===== config.mk =====
export PLATFORM = ihp-sg13g2
export DESIGN_NAME = i2c_target_responder
export DESIGN_NICKNAME = d
export VERILOG_FILES = /design/src/rtl/i2c_resp_pkg.sv /design/src/rtl/i2c_bus_sync.sv /design/src/rtl/i2c_target_responder.sv
export SDC_FILE = /design/constraint.sdc
export NUM_CORES = 1
export LEC_CHECK = 0
export BUFFER_PORTS_ARGS = -buffer_cell sg13g2_buf_2
export CORE_MARGIN = 22
export CORE_UTILIZATION = 25
export CTS_BUF_LIST = sg13g2_buf_8
export CTS_CLUSTER_DIAMETER = 40
export DETAILED_ROUTE_END_ITERATION = 7
export HOLD_SLACK_MARGIN = 0.1
export SETUP_SLACK_MARGIN = 0.05
export SLEW_MARGIN = 15
export SYNTH_ARGS = -nofsm -noshare
export SYNTH_HDL_FRONTEND = slang
export SYNTH_SLANG_ARGS = --single-unit
export TNS_END_PERCENT = 20

===== constraint.sdc =====
create_clock -name clk -period 1.25 [get_ports clk]
set_clock_uncertainty 0.1 [all_clocks]
set_input_delay 0.125 -clock clk [delete_from_list [all_inputs] [get_ports clk]]
set_output_delay 0.125 -clock clk [all_outputs]
set_load 0.01 [all_outputs]

===== src/rtl/i2c_resp_pkg.sv =====
// Shared types and constants for the I2C target responder.
// Holds the protocol FSM state type, the ACK/NACK bit levels and the synchronizer depth.
package i2c_resp_pkg;

    typedef enum logic [3:0] {
        ST_IDLE,
        ST_ADDR,
        ST_ADDR_ACK,
        ST_PTR,
        ST_PTR_ACK,
        ST_WDATA,
        ST_WDATA_ACK,
        ST_RDATA,
        ST_RDATA_ACK,
        ST_IGNORE
    } state_t;

    localparam logic BIT_ACK     = 1'b0;
    localparam logic BIT_NACK    = 1'b1;
    localparam int   SYNC_STAGES = 2;

endpackage


===== src/rtl/i2c_bus_sync.sv =====
// Bus synchronizer: filtered SCL/SDA levels plus SCL edge and START/STOP pulses.
// Pulses appear 2 clk after a pin change; free-running, no backpressure.
module i2c_bus_sync
    import i2c_resp_pkg::*;
(
    input  logic clk,
    input  logic rst_n,
    input  logic i_scl,
    input  logic i_sda,
    output logic o_scl,
    output logic o_sda,
    output logic o_scl_rise,
    output logic o_scl_fall,
    output logic o_start,
    output logic o_stop
);

    logic [SYNC_STAGES-1:0] r_scl_sync;
    logic [SYNC_STAGES-1:0] r_sda_sync;
    logic                   r_scl_d;
    logic                   r_sda_d;
    logic                   w_scl;
    logic                   w_sda;

    // Idle bus is pulled high, so reset the whole chain to 1 to avoid spurious edges.
    always_ff @(posedge clk or negedge rst_n) begin
        if (!rst_n) begin
            r_scl_sync <= '1;
            r_sda_sync <= '1;
            r_scl_d    <= 1'b1;
            r_sda_d    <= 1'b1;
        end else begin
            r_scl_sync <= {r_scl_sync[SYNC_STAGES-2:0], i_scl};
            r_sda_sync <= {r_sda_sync[SYNC_STAGES-2:0], i_sda};
            r_scl_d    <= w_scl;
            r_sda_d    <= w_sda;
        end
    end

    assign w_scl      = r_scl_sync[SYNC_STAGES-1];
    assign w_sda      = r_sda_sync[SYNC_STAGES-1];
    assign o_scl      = w_scl;
    assign o_sda      = w_sda;
    assign o_scl_rise = w_scl & ~r_scl_d;
    assign o_scl_fall = ~w_scl & r_scl_d;
    assign o_start    = w_scl & r_scl_d & ~w_sda & r_sda_d;
    assign o_stop     = w_scl & r_scl_d & w_sda & ~r_sda_d;

endmodule


===== src/rtl/i2c_target_responder.sv =====
// I2C target with an auto-incrementing byte register bank, open-drain SDA.
// SDA changes 3 clk after an SCL fall at the pins; the bus master paces everything.
module i2c_target_responder
    import i2c_resp_pkg::*;
#(
    parameter logic [6:0] TARGET_ADDR = 7'h50,
    parameter int         REG_COUNT   = 16,
    localparam int        PTR_W       = $clog2(REG_COUNT)
) (
    input  logic             clk,
    input  logic             rst_n,
    input  logic             i2c_scl_i,
    input  logic             i2c_sda_i,
    output logic             i2c_sda_o,
    output logic             i2c_sda_t,
    output logic             reg_wr_valid,
    output logic [PTR_W-1:0] reg_wr_addr,
    output logic [7:0]       reg_wr_data,
    output logic             busy,
    output logic             nack_seen
);

    logic w_scl, w_sda, w_scl_rise, w_scl_fall, w_start, w_stop;

    i2c_bus_sync u_sync (
        .clk        (clk),
        .rst_n      (rst_n),
        .i_scl      (i2c_scl_i),
        .i_sda      (i2c_sda_i),
        .o_scl      (w_scl),
        .o_sda      (w_sda),
        .o_scl_rise (w_scl_rise),
        .o_scl_fall (w_scl_fall),
        .o_start    (w_start),
        .o_stop     (w_stop)
    );

    state_t           r_state,    w_state_nxt;
    logic [2:0]       r_cnt,      w_cnt_nxt;
    logic [7:0]       r_shift,    w_shift_nxt;
    logic [PTR_W-1:0] r_ptr,      w_ptr_nxt;
    logic             r_rw,       w_rw_nxt;
    logic             r_phase,    w_phase_nxt;
    logic             r_sda_t,    w_sda_t_nxt;
    logic             r_busy,     w_busy_nxt;
    logic             r_wr_vld,   w_wr_vld_nxt;
    logic [PTR_W-1:0] r_wr_addr,  w_wr_addr_nxt;
    logic [7:0]       r_wr_data,  w_wr_data_nxt;
    logic             r_nack,     w_nack_nxt;
    logic [7:0]       r_regs [REG_COUNT];

    logic [7:0]       w_byte;
    logic [PTR_W-1:0] w_ptr_inc;
    logic             w_drive;

    assign w_byte    = {r_shift[6:0], w_sda};
    assign w_ptr_inc = r_ptr + 1'b1;
    assign w_drive   = w_scl_fall & ~w_scl;

    always_comb begin
        w_state_nxt   = r_state;
        w_cnt_nxt     = r_cnt;
        w_shift_nxt   = r_shift;
        w_ptr_nxt     = r_ptr;
        w_rw_nxt      = r_rw;
        w_phase_nxt   = r_phase;
        w_sda_t_nxt   = r_sda_t;
        w_busy_nxt    = r_busy;
        w_wr_vld_nxt  = 1'b0;
        w_wr_addr_nxt = r_wr_addr;
        w_wr_data_nxt = r_wr_data;
        w_nack_nxt    = 1'b0;

        if (w_start) begin
            w_state_nxt = ST_ADDR;
            w_cnt_nxt   = 3'd0;
            w_phase_nxt = 1'b0;
            w_sda_t_nxt = 1'b1;
        end else if (w_stop) begin
            w_state_nxt = ST_IDLE;
            w_cnt_nxt   = 3'd0;
            w_phase_nxt = 1'b0;
            w_sda_t_nxt = 1'b1;
            w_busy_nxt  = 1'b0;
        end else begin
            case (r_state)
                ST_ADDR, ST_PTR, ST_WDATA: begin
                    if (w_scl_rise) begin
                        w_shift_nxt = w_byte;
                        w_cnt_nxt   = r_cnt + 3'd1;
                        if (r_cnt == 3'd7) begin
                            if (r_state == ST_ADDR) begin
                                // General call (address 0) is never claimed.
                                if (w_byte[7:1] == TARGET_ADDR && w_byte[7:1] != 7'd0) begin
                                    w_state_nxt = ST_ADDR_ACK;
                                    w_busy_nxt  = 1'b1;
                                    w_rw_nxt    = w_byte[0];
                                end else begin
                                    w_state_nxt = ST_IGNORE;
                                end
                            end else if (r_state == ST_PTR) begin
                                w_ptr_nxt   = w_byte[PTR_W-1:0];
                                w_state_nxt = ST_PTR_ACK;
                            end else begin
                                w_wr_vld_nxt  = 1'b1;
                                w_wr_addr_nxt = r_ptr;
                                w_wr_data_nxt = w_byte;
                                w_ptr_nxt     = w_ptr_inc;
                                w_state_nxt   = ST_WDATA_ACK;
                            end
                        end
                    end
                end
                // phase 0: first fall starts the ACK pull-down; phase 1: next fall ends it.
                ST_ADDR_ACK, ST_PTR_ACK, ST_WDATA_ACK: begin
                    if (w_drive) begin
                        if (!r_phase) begin
                            w_sda_t_nxt = BIT_ACK;
                            w_phase_nxt = 1'b1;
                        end else begin
                            w_sda_t_nxt = 1'b1;
                            w_phase_nxt = 1'b0;
                            w_cnt_nxt   = 3'd0;
                            if (r_state == ST_ADDR_ACK && r_rw) begin
                                w_shift_nxt = r_regs[r_ptr];
                                w_sda_t_nxt = r_regs[r_ptr][7];
                                w_state_nxt = ST_RDATA;
                            end else if (r_state == ST_ADDR_ACK) begin
                                w_state_nxt = ST_PTR;
                            end else begin
                                w_state_nxt = ST_WDATA;
                            end
                        end
                    end
                end
                // shift[7] always holds the bit to drive on the next fall.
                ST_RDATA: begin
                    if (w_scl_rise) begin
                        w_shift_nxt = {r_shift[6:0], 1'b0};
                        w_cnt_nxt   = r_cnt + 3'd1;
                        if (r_cnt == 3'd7) begin
                            w_phase_nxt = 1'b1;
                        end
                    end else if (w_drive) begin
                        if (r_phase) begin
                            w_sda_t_nxt = 1'b1;
                            w_phase_nxt = 1'b0;
                            w_state_nxt = ST_RDATA_ACK;
                        end else begin
                            w_sda_t_nxt = r_shift[7];
                        end
                    end
                end
                ST_RDATA_ACK: begin
                    if (w_scl_rise) begin
                        if (w_sda == BIT_ACK) begin
                            w_ptr_nxt   = w_ptr_inc;
                            w_shift_nxt = r_regs[w_ptr_inc];
                            w_cnt_nxt   = 3'd0;
                            w_state_nxt = ST_RDATA;
                        end else begin
                            w_nack_nxt  = 1'b1;
                            w_state_nxt = ST_IGNORE;
                        end
                    end
                end
                default: ;
            endcase
        end
    end

    always_ff @(posedge clk or negedge rst_n) begin
        if (!rst_n) begin
            r_state   <= ST_IDLE;
            r_cnt     <= 3'd0;
            r_shift   <= 8'h00;
            r_ptr     <= '0;
            r_rw      <= 1'b0;
            r_phase   <= 1'b0;
            r_sda_t   <= 1'b1;
            r_busy    <= 1'b0;
            r_wr_vld  <= 1'b0;
            r_wr_addr <= '0;
            r_wr_data <= 8'h00;
            r_nack    <= 1'b0;
        end else begin
            r_state   <= w_state_nxt;
            r_cnt     <= w_cnt_nxt;
            r_shift   <= w_shift_nxt;
            r_ptr     <= w_ptr_nxt;
            r_rw      <= w_rw_nxt;
            r_phase   <= w_phase_nxt;
            r_sda_t   <= w_sda_t_nxt;
            r_busy    <= w_busy_nxt;
            r_wr_vld  <= w_wr_vld_nxt;
            r_wr_addr <= w_wr_addr_nxt;
            r_wr_data <= w_wr_data_nxt;
            r_nack    <= w_nack_nxt;
        end
    end

    always_ff @(posedge clk or negedge rst_n) begin
        if (!rst_n) begin
            for (int i = 0; i < REG_COUNT; i++) begin
                r_regs[i] <= 8'h00;
            end
        end else if (w_wr_vld_nxt) begin
            r_regs[r_ptr] <= w_byte;
        end
    end

    assign i2c_sda_o    = 1'b0;
    assign i2c_sda_t    = r_sda_t;
    assign reg_wr_valid = r_wr_vld;
    assign reg_wr_addr  = r_wr_addr;
    assign reg_wr_data  = r_wr_data;
    assign busy         = r_busy;
    assign nack_seen    = r_nack;

endmodule


==> results.cfg, run 1 <==
[sta]
slew_headroom_pct = 86.9
period_share_pct = 114
fmax_mhz = 702
rsz0062_at_grt = yes
min_period_ns = 1.42
worst_pin_slew_ns = 0.327
finalSetupTns_ns = -10.10
finalSetupViolations = 147
drv_slew = 0
whs_ns = 0.0977
drv_fanout = 1
finalWorstSetupSlack_ns = -0.174
final_hold_viol_count = 0

[routing]
firstDrtPassIters = 5
remaining_drc_errors = 0
via_per_inst = 6.75
ant_nets = 0
drt-total-wl_um = 38800
detail_route.iter0.violations = 434
vias = 7783
wl_per_cell_um = 33.6

[layout]
post-route-util_pct = 31.8
area_growth_syn_to_layout_pct = 25.1
mostFrequentLayoutCells = buf_1, dfrbpq_1, mux2_1
nFillCells = 4272
drive_above_1_share_pct = 23.8
multi_input_area_um2 = 7730
final-seq-area_um2 = 8390
diodes = 0
mostFrequentLayoutCell = buf_1
fin_nets = 1147

[place]
hpwl_um = 29000
globalplace.congestion = 0.488
io_buffers = 19

[cts]
clk_pin_slew_ns = 0.03
cts_sinks = 171
clk-insertion-delay-late_ns = 0.31
root_buffer = buf_8
cts_buffers = 49
cts_tree = done
h-tree-depth = 5
clock_path_buffers = 3

[setup_path]
start_kind = flip-flop
worst_ep_arrival_time_ns = 1.50
critPathCaptureType = flip-flop
cp.required_ns = 1.32
r2r_setup_slack_ns = -0.17
worstSetupPathType = flip-flop to flip-flop
cp_max_fo = 7

[grt]
track_usage_pct = 5.43
antenna_found_initial = 0
grt_pass1_vias = 7983
grt_pass1_wl_um = 58500
grt_max_degree = 17
overflow = 0

[power_and_ir_drop]
swShare_pct = 18.3
power.density_nw_per_um2 = 618
ir_drop_uv = 14700
comb_power_share_pct = 7.5
power_frac_seq_pct = 57.8
clockPowerShare_pct = 34.8
internal_power_mw = 10.8
p_sw_mw = 2.41
p_leak_nw = 3010

[die]
die-width_um = 305
start_util_pct = 25.5
core_um2 = 67100
fp-row-count = 68
io_pins = 21
die_y_um = 305
n_tap_cell = 0
dieArea_um2 = 93300

[synth]
synth_comb_area_leader = multiplexers
synth_top_area_share_pct = 49.0
ys_types = 37
synth_xor_area_share_pct = 0.340
synthCells = 827
synth-simple-area-share_pct = 12.8
synth.area.top_cells = dfrbpq_1, mux2_1, mux4_1
synth_area_um2 = 17100
synth_seq_cells = 171
synth_compound_area_share_pct = 8.17
synth_nets = 831
yosysSeqAreaShare_pct = 49.0
avgSynthCellArea_um2 = 20.7
synth_top_cell_by_area = dfrbpq_1
ys_warn_count = 1
synthMuxAreaShare_pct = 23.0

[outcome]
status = finished, violations left
violations = fanout limit, setup timing

[min_path]
min_path_type = flip-flop to flip-flop

[job]
maxCapViolations = 0
[sequential cells by signal, indices dropped and copies added (netlist names)]
| signal | flops |
|---|---|
| r_regs | 128 |
| busy | 1 |
| r_cnt | 3 |
| r_rw | 1 |
| r_state | 4 |
| r_ptr | 4 |
| r_shift | 8 |
| nack_seen | 1 |
| reg_wr_valid | 1 |
| u_sync.r_scl_sync | 2 |
| reg_wr_addr | 4 |
| i2c_sda_t | 1 |
| u_sync.r_sda_d | 1 |
| u_sync.r_sda_sync | 2 |
| r_phase | 1 |
| reg_wr_data | 8 |
| u_sync.r_scl_d | 1 |
[kinds of logic after synthesis]
logic type / count (synthesis)
AND/OR/NAND/NOR: 247
multiplexers: 163
AO/OA/AOI/OAI: 143
buffers and inverters: 98
other: 1
XOR/XNOR: 4
flip-flops: 171
[path summary, 6_finish.rpt]
kind / depth (start not counted) / startpoint / end
min: 0 / u_sync.r_sda_sync[0] / u_sync.r_sda_sync[1]
max: 11 / r_state[2] / r_shift[4]
max in group asynchronous: 5 / rst_n / r_regs[95]
min in group asynchronous: 3 / rst_n / reg_wr_data[2]
min reg2reg: 0 / u_sync.r_sda_sync[0] / u_sync.r_sda_sync[1]
max reg2reg: 11 / r_state[2] / r_shift[4]
[cell usage after synthesis, drive strengths merged]
library cell and instances:
a21oi 25, or2 7, mux2 114, nor2b 15
nand3b 1, nor2 37, a21o 1, xnor2 3
and3 6, tielo 1, and2 6, o21ai 80
dfrbpq 171, nand3 15, a22oi 32, nor3 21
nor4 7, or3 6, inv 20, buf 78
nand2 102, nand2b 12, nand4 9, xor2 1
a221oi 5, and4 3, mux4 49
[per-stage QoR]
step                instances  power [mW]  setup WS (ns)  area [µm²]
global route             1153        13.6         -0.256       21400
finish                   1153        13.2         -0.174       21400
detailed placement       1037        8.61         -0.252       19100
floorplan                 827        8.17        -0.0410       17100
CTS                      1137        13.2         -0.129       21000
global placement         1037        8.60         -0.250       19100
[repair_timing]
| action | in CTS | in global routing |
|---|---|---|
| hold buffers | 3 | 0 |
| setup buffers | 37 | 17 |
| cloned | 0 | 0 |
| resized for setup | 65 | 34 |
| endpoints found under the setup margin | 162 | 163 |
| pin swaps | 60 | 23 |
| hold endpoints to repair | 6 | 0 |
[cell type report]
cell class | count | share of cell area, %
Sequential cell | 171 | 39.3
Timing Repair Buffer | 343 | 18.3
Clock inverter | 12 | 0.306
Multi-Input combinational cell | 557 | 36.2
Clock buffer | 49 | 5.41
Tie cell | 1 | 0.0340
Inverter | 20 | 0.526
[per-layer routing]
layer	vias up	global-route usage [%]	routed length, µm	share of wire [%]
Metal1	3833	-	-	-
Metal2	3715	12.7	19300	50
Metal3	219	9.18	17700	46
Metal4	16	0.188	1590	4.1
Metal5	-	0	135	0.35
[critical path: stages (launching register included)]
cell	delay [ns]
dfrbpq_2	0.19
buf_8	0.08
or2_1	0.14
buf_1	0.08
buf_4	0.07
and4_1	0.10
buf_8	0.10
buf_2	0.09
a22oi_1	0.08
nand3_1	0.10
a21oi_1	0.09
a22oi_1	0.07
[power groups by stage]
stage	Clock (mW)	Combinational (mW)	Sequential, mW
2_1_floorplan	0	0.505	7.66
3_3_place_gp	0	0.920	7.68
3_5_place_dp	0	0.926	7.69
4_1_cts	4.61	0.971	7.63
5_1_grt	4.86	1.08	7.63
6_report	4.59	0.989	7.63
No activity file was read; power rests on OpenSTA's default activity.
==> inputs of run 2 (changes only) <==
--- a/config.mk
+++ b/config.mk
@@ -8,7 +8,7 @@
 export BUFFER_PORTS_ARGS = -buffer_cell sg13g2_buf_2
 export CORE_MARGIN = 22
 export CORE_UTILIZATION = 25
-export CTS_BUF_LIST = sg13g2_buf_8
+export CTS_BUF_LIST = sg13g2_buf_2
 export CTS_CLUSTER_DIAMETER = 40
 export DETAILED_ROUTE_END_ITERATION = 7
 export HOLD_SLACK_MARGIN = 0.1
==> constraint.sdc (replaced) <==
create_clock -name clk -period 1.5 [get_ports clk]
set_clock_uncertainty 0.1 [all_clocks]
set_input_delay 0.3 -clock clk [delete_from_list [all_inputs] [get_ports clk]]
set_output_delay 0.3 -clock clk [all_outputs]
set_load 0.01 [all_outputs]
==> run 2 against run 1 <==
Compared with the run above: the flow finishes with violations (fanout limit); register-to-register slack better by 0.21 ns; core utilization is 3.0 points lower; cell area is 9.5% lower; critical path depth is 4 lower; sequential cell count stayed put; clock-buffer cell count stayed put; clock power is 61% lower; maximum frequency is 2.5% lower; final cell count is 8.2% lower.
==> results.cfg, run 2 (synthesized netlist as in run 1, its figures left out) <==
[outcome]
status = finished, violations left
violations = fanout limit

[sta]
drv_fanout = 1
finalSetupViolations = 0
slew_headroom_pct = 87.8
worst_pin_slew_ns = 0.306
min_period_ns = 1.46
period_share_pct = 97.4
final_hold_viol_count = 0
fmax_mhz = 685
drv_slew = 0
rsz0062_at_grt = yes
whs_ns = 0.104

[setup_path]
crit_end = r_regs[4]
reg2reg_from = u_sync.r_scl_d
cp_max_fo = 8
rr_endpoint = r_regs[4]
worst_ep_arrival_time_ns = 1.69
startpoint = u_sync.r_scl_d
worstSetupPathType = flip-flop to flip-flop
reg2regPathDepth = 7
cp.required_ns = 1.73
r2r_setup_slack_ns = 0.04
critPathCaptureType = flip-flop
start_kind = flip-flop

[power_and_ir_drop]
comb_power_share_pct = 7.8
design_power_total_mw = 8.81
internal_power_mw = 7.13
swShare_pct = 19.1
clockPowerShare_pct = 20.3
power.density_nw_per_um2 = 455
p_sw_mw = 1.68
power_frac_seq_pct = 71.9
ir_drop_uv = 6510
p_leak_nw = 3090

[cts]
cts_tree = done
clock_path_buffers = 3
clk-insertion-delay-late_ns = 0.48
clk_pin_slew_ns = 0.07
cts_buffers = 49
root_buffer = buf_2
h-tree-depth = 5
cts_sinks = 171

[layout]
finalInstanceArea_um2 = 19400
nFillCells = 4417
fin_nets = 1054
regMostFlops = r_regs
area_growth_syn_to_layout_pct = 13.2
post-route-util_pct = 28.8
multi_input_area_um2 = 7620
drive_above_1_share_pct = 19.3
final-seq-area_um2 = 8400
largest_reg_flops = 128
diodes = 0
mostFrequentLayoutCells = dfrbpq_1, buf_1, mux2_1
mostFrequentLayoutCell = dfrbpq_1

[grt]
track_usage_pct = 5.16
grt_pass1_wl_um = 55500
grt_max_degree = 17
overflow = 0
grt_pass1_vias = 7748
antenna_found_initial = 0

[job]
maxCapViolations = 0

[routing]
vias = 7371
remaining_drc_errors = 0
via_per_inst = 6.96
firstDrtPassIters = 5
drt-total-wl_um = 36900
ant_nets = 0
detail_route.iter0.violations = 404
wl_per_cell_um = 34.9

[die]
start_util_pct = 25.5
fp-row-count = 68
io_pins = 21
die-width_um = 305
n_tap_cell = 0
dieArea_um2 = 93300
die_y_um = 305
core_um2 = 67100

[min_path]
min_path_type = flip-flop to flip-flop

[place]
dpl_cell_area_um2 = 18200
io_buffers = 19
globalplace.congestion = 0.487
hpwl_um = 27700
[run 2: changes by cell type in the layout (fill, tap and decap cells not counted), sizes merged]
cell | previous run | this run
inv | 32 | 31
buf | 389 | 296
[run 2: layout make-up]
| class | count | share of cell area (%) |
|---|---|---|
| tie | 1 | 0.0375 |
| timing repair buffer | 250 | 14.0 |
| inverter | 20 | 0.563 |
| multi-input combinational | 557 | 39.4 |
| clock inverter | 11 | 0.309 |
| clock buffer | 49 | 2.30 |
| sequential | 171 | 43.4 |
[run 2: worst max-delay path, stage by stage (launching register included)]
cell      delay, ns
dfrbpq_1       0.20
nor2b_2        0.13
nand4_1        0.18
buf_4          0.15
or2_2          0.18
nor2_2         0.10
buf_8          0.12
mux2_1         0.16
[run 2: what timing repair did]
item,4_1_cts,5_1_grt
setup endpoints to repair,107,138
setup buffers,13,19
hold buffers,2,1
pin swaps,5,18
gates resized for setup,10,46
hold endpoints to repair,2,3
[run 2: how the worst min path moves through the flow]
stage                                     from                   end  slack [ns]  cells after the start
after floorplan           u_sync.r_scl_sync[0]  u_sync.r_scl_sync[1]        0.08                      0
after global placement    u_sync.r_scl_sync[0]  u_sync.r_scl_sync[1]        0.09                      0
after detailed placement  u_sync.r_sda_sync[0]  u_sync.r_sda_sync[1]        0.09                      0
after CTS                                rst_n            r_regs[82]        0.10                      2
after global routing      u_sync.r_sda_sync[0]  u_sync.r_sda_sync[1]        0.12                      0
final                     u_sync.r_scl_sync[0]  u_sync.r_scl_sync[1]        0.10                      0
[run 2: power groups by stage]
stage	sequential, mW	clock [mW]	combinational (mW)
floorplan	6.38	0	0.415
global placement	6.45	0	0.654
detailed placement	6.45	0	0.664
CTS	6.33	1.79	0.669
global route	6.33	2.00	0.749
finish	6.33	1.79	0.687
[run 2: per-layer routing]
| metal | vias to the layer above | routed length [µm] | track usage, % |
|---|---|---|---|
| Metal1 | 3626 | - | - |
| Metal2 | 3518 | 17800 | 11.7 |
| Metal3 | 223 | 17400 | 8.95 |
| Metal4 | 4 | 1700 | 0.312 |
| Metal5 | - | 39 | 0 |
[run 2: through the flow]
step	setup slack (ns)	std cells	setup TNS, ns
5_1_grt	-0.0228	1059	-0.118
6_report	0.0396	1059	0
4_1_cts	0.0306	1041	0
3_3_place_gp	-0.0531	966	-0.0531
3_5_place_dp	-0.0333	966	-0.468
2_1_floorplan	0.168	827	0
==> inputs of run 3 (changes only) <==
==> constraint.sdc (replaced) <==
create_clock -name clk -period 1.5 [get_ports clk]
set_clock_uncertainty 0.1 [all_clocks]
set_input_delay 0.075 -clock clk [delete_from_list [all_inputs] [get_ports clk]]
set_output_delay 0.075 -clock clk [all_outputs]
set_load 0.01 [all_outputs]
==> run 3 against run 2 <==
Compared with the run above: the flow still finishes with violations (fanout limit); via count grew 0.92%; sequential power barely moved; maximum frequency grew 0.90%; critical path depth is the same; critical endpoint is now r_shift[5]; largest power group unchanged.
==> results.cfg, run 3 (synthesized netlist as in run 1, its figures left out) <==
[setup_path]
worst_ep_arrival_time_ns = 1.69
reg2reg_from = r_ptr[2]
cp_max_fo = 6
reg2regPathDepth = 7
start_kind = flip-flop
path_depth = 7
r2r_setup_slack_ns = 0.05
path_cells = buf_1 -> nor2b_1 -> a22oi_1 -> o21ai_1 -> nor2_1 -> o21ai_1 -> mux2_1
rr_endpoint = r_shift[5]
critPathCaptureType = flip-flop
slowest_delay_ns = 0.25
worstSetupPathType = flip-flop to flip-flop
path_buf_inv = 1
critical_path.slowest_cell = nor2b_1
cpMostUsedCell = o21ai_1
cp.required_ns = 1.74
cp_top_family = compound AO/OA/AOI/OAI gates

[sta]
drv_fanout = 1
fmax_mhz = 691
slew_headroom_pct = 87.5
final_hold_viol_count = 0
finalSetupViolations = 0
drv_slew = 0
period_share_pct = 96.5
finalWorstSetupSlack_ns = 0.0525
whs_ns = 0.113
min_period_ns = 1.45
rsz0062_at_grt = yes
worst_pin_slew_ns = 0.315

[routing]
via_per_inst = 7.05
detail_route.iter0.violations = 416
firstDrtPassIters = 5
wl_per_cell_um = 35.1
wl_metal2_um = 17500
ant_nets = 0
metal4_length_um = 1730
vias = 7439
wl_metal3_um = 17700
drt-total-wl_um = 37000
remaining_drc_errors = 0

[cts]
clk-insertion-delay-late_ns = 0.47
root_buffer = buf_2
clk_pin_slew_ns = 0.08
cts_sinks = 171
h-tree-depth = 5
cts_buffers = 49
clock_path_buffers = 3
cts_tree = done

[outcome]
status = finished, violations left
violations = fanout limit

[layout]
final-seq-area_um2 = 8400
area_growth_syn_to_layout_pct = 12.4
nFillCells = 4415
drive_above_1_share_pct = 19.3
mostFrequentLayoutCells = dfrbpq_1, buf_1, mux2_1
largest_reg_flops = 128
mostFrequentLayoutCell = dfrbpq_1
regMostFlops = r_regs
multi_input_area_um2 = 7620
fin_nets = 1050
post-route-util_pct = 28.6
finalInstanceArea_um2 = 19200
diodes = 0

[power_and_ir_drop]
p_leak_nw = 3100
power.density_nw_per_um2 = 459
ir_drop_uv = 6680

[die]
dieArea_um2 = 93300
fp-row-count = 68
die_y_um = 305
die-width_um = 305
io_pins = 21
core_um2 = 67100
start_util_pct = 25.5
n_tap_cell = 0

[min_path]
worstHoldStart = u_sync.r_sda_sync[0]
hold_depth = 0
min_path_type = flip-flop to flip-flop
worstHoldEndpoint = u_sync.r_sda_sync[1]

[grt]
grt_pass1_vias = 7652
overflow = 0
grt_max_degree = 17
grt_pass1_wl_um = 55300
track_usage_pct = 5.12
antenna_found_initial = 0

[place]
hpwl_um = 28000
place_worst_setup_slack_ns = -0.0187
dpl_cell_area_um2 = 18300
io_buffers = 19
globalplace.congestion = 0.502

[job]
maxCapViolations = 0
[run 3: changes by cell type in the layout (fill, tap and decap cells not counted), sizes merged]
cell         before  now
buf             296  290
dlygate4sd3       3    5
[run 3: metrics by stage]
step / setup TNS, ns / cells / total power, mW
floorplan: 0 / 827 / 6.80
global placement: -0.252 / 970 / 7.10
detailed placement: -0.0707 / 970 / 7.11
CTS: 0 / 1040 / 8.79
global route: -0.000613 / 1055 / 9.08
finish: 0 / 1055 / 8.82
[run 3: worst max-delay path by stage]
stage,to,slack (ns),startpoint
floorplan,r_regs[24],0.17,u_sync.r_scl_d
global placement,r_shift[0],-0.06,r_state[1]
detailed placement,r_shift[0],-0.02,r_state[1]
CTS,r_regs[18],0.04,r_state[2]
global route,r_shift[5],-0.0006,r_ptr[2]
finish,r_shift[5],0.05,r_ptr[2]
[run 3: layout make-up]
class | instances | share of cell area, %
sequential | 171 | 43.7
clock buffer | 49 | 2.31
clock inverter | 11 | 0.312
tie | 1 | 0.0378
inverter | 20 | 0.567
timing repair buffer | 246 | 13.4
multi-input combinational | 557 | 39.7
[run 3: per-layer routing]
metal,track usage (%),share of wire [%],vias to the layer above
Metal1,-,-,3607
Metal4,0.133,4.7,12
Metal2,11.6,47,3585
Metal3,8.99,48,235
Metal5,0.0147,0.36,-
[run 3: worst reg2reg max path: stages, from the launching register on]
cell	delay, ns
dfrbpq_2	0.23
buf_1	0.20
nor2b_1	0.26
a22oi_1	0.15
o21ai_1	0.11
nor2_1	0.06
o21ai_1	0.11
mux2_1	0.12
[run 3: report_power, final]
group | switching, mW | internal (mW)
Sequential | 0.0954 | 6.24
Clock | 1.12 | 0.669
Combinational | 0.472 | 0.223
[run 3: repair_timing]
action                                  4_1_cts  5_1_grt
setup buffers                                 5       15
endpoints found under the setup margin       59      140
hold buffers                                  5        0
gates resized for setup                      10       31
endpoints found under the hold margin        50        0
pin swaps                                     5       10
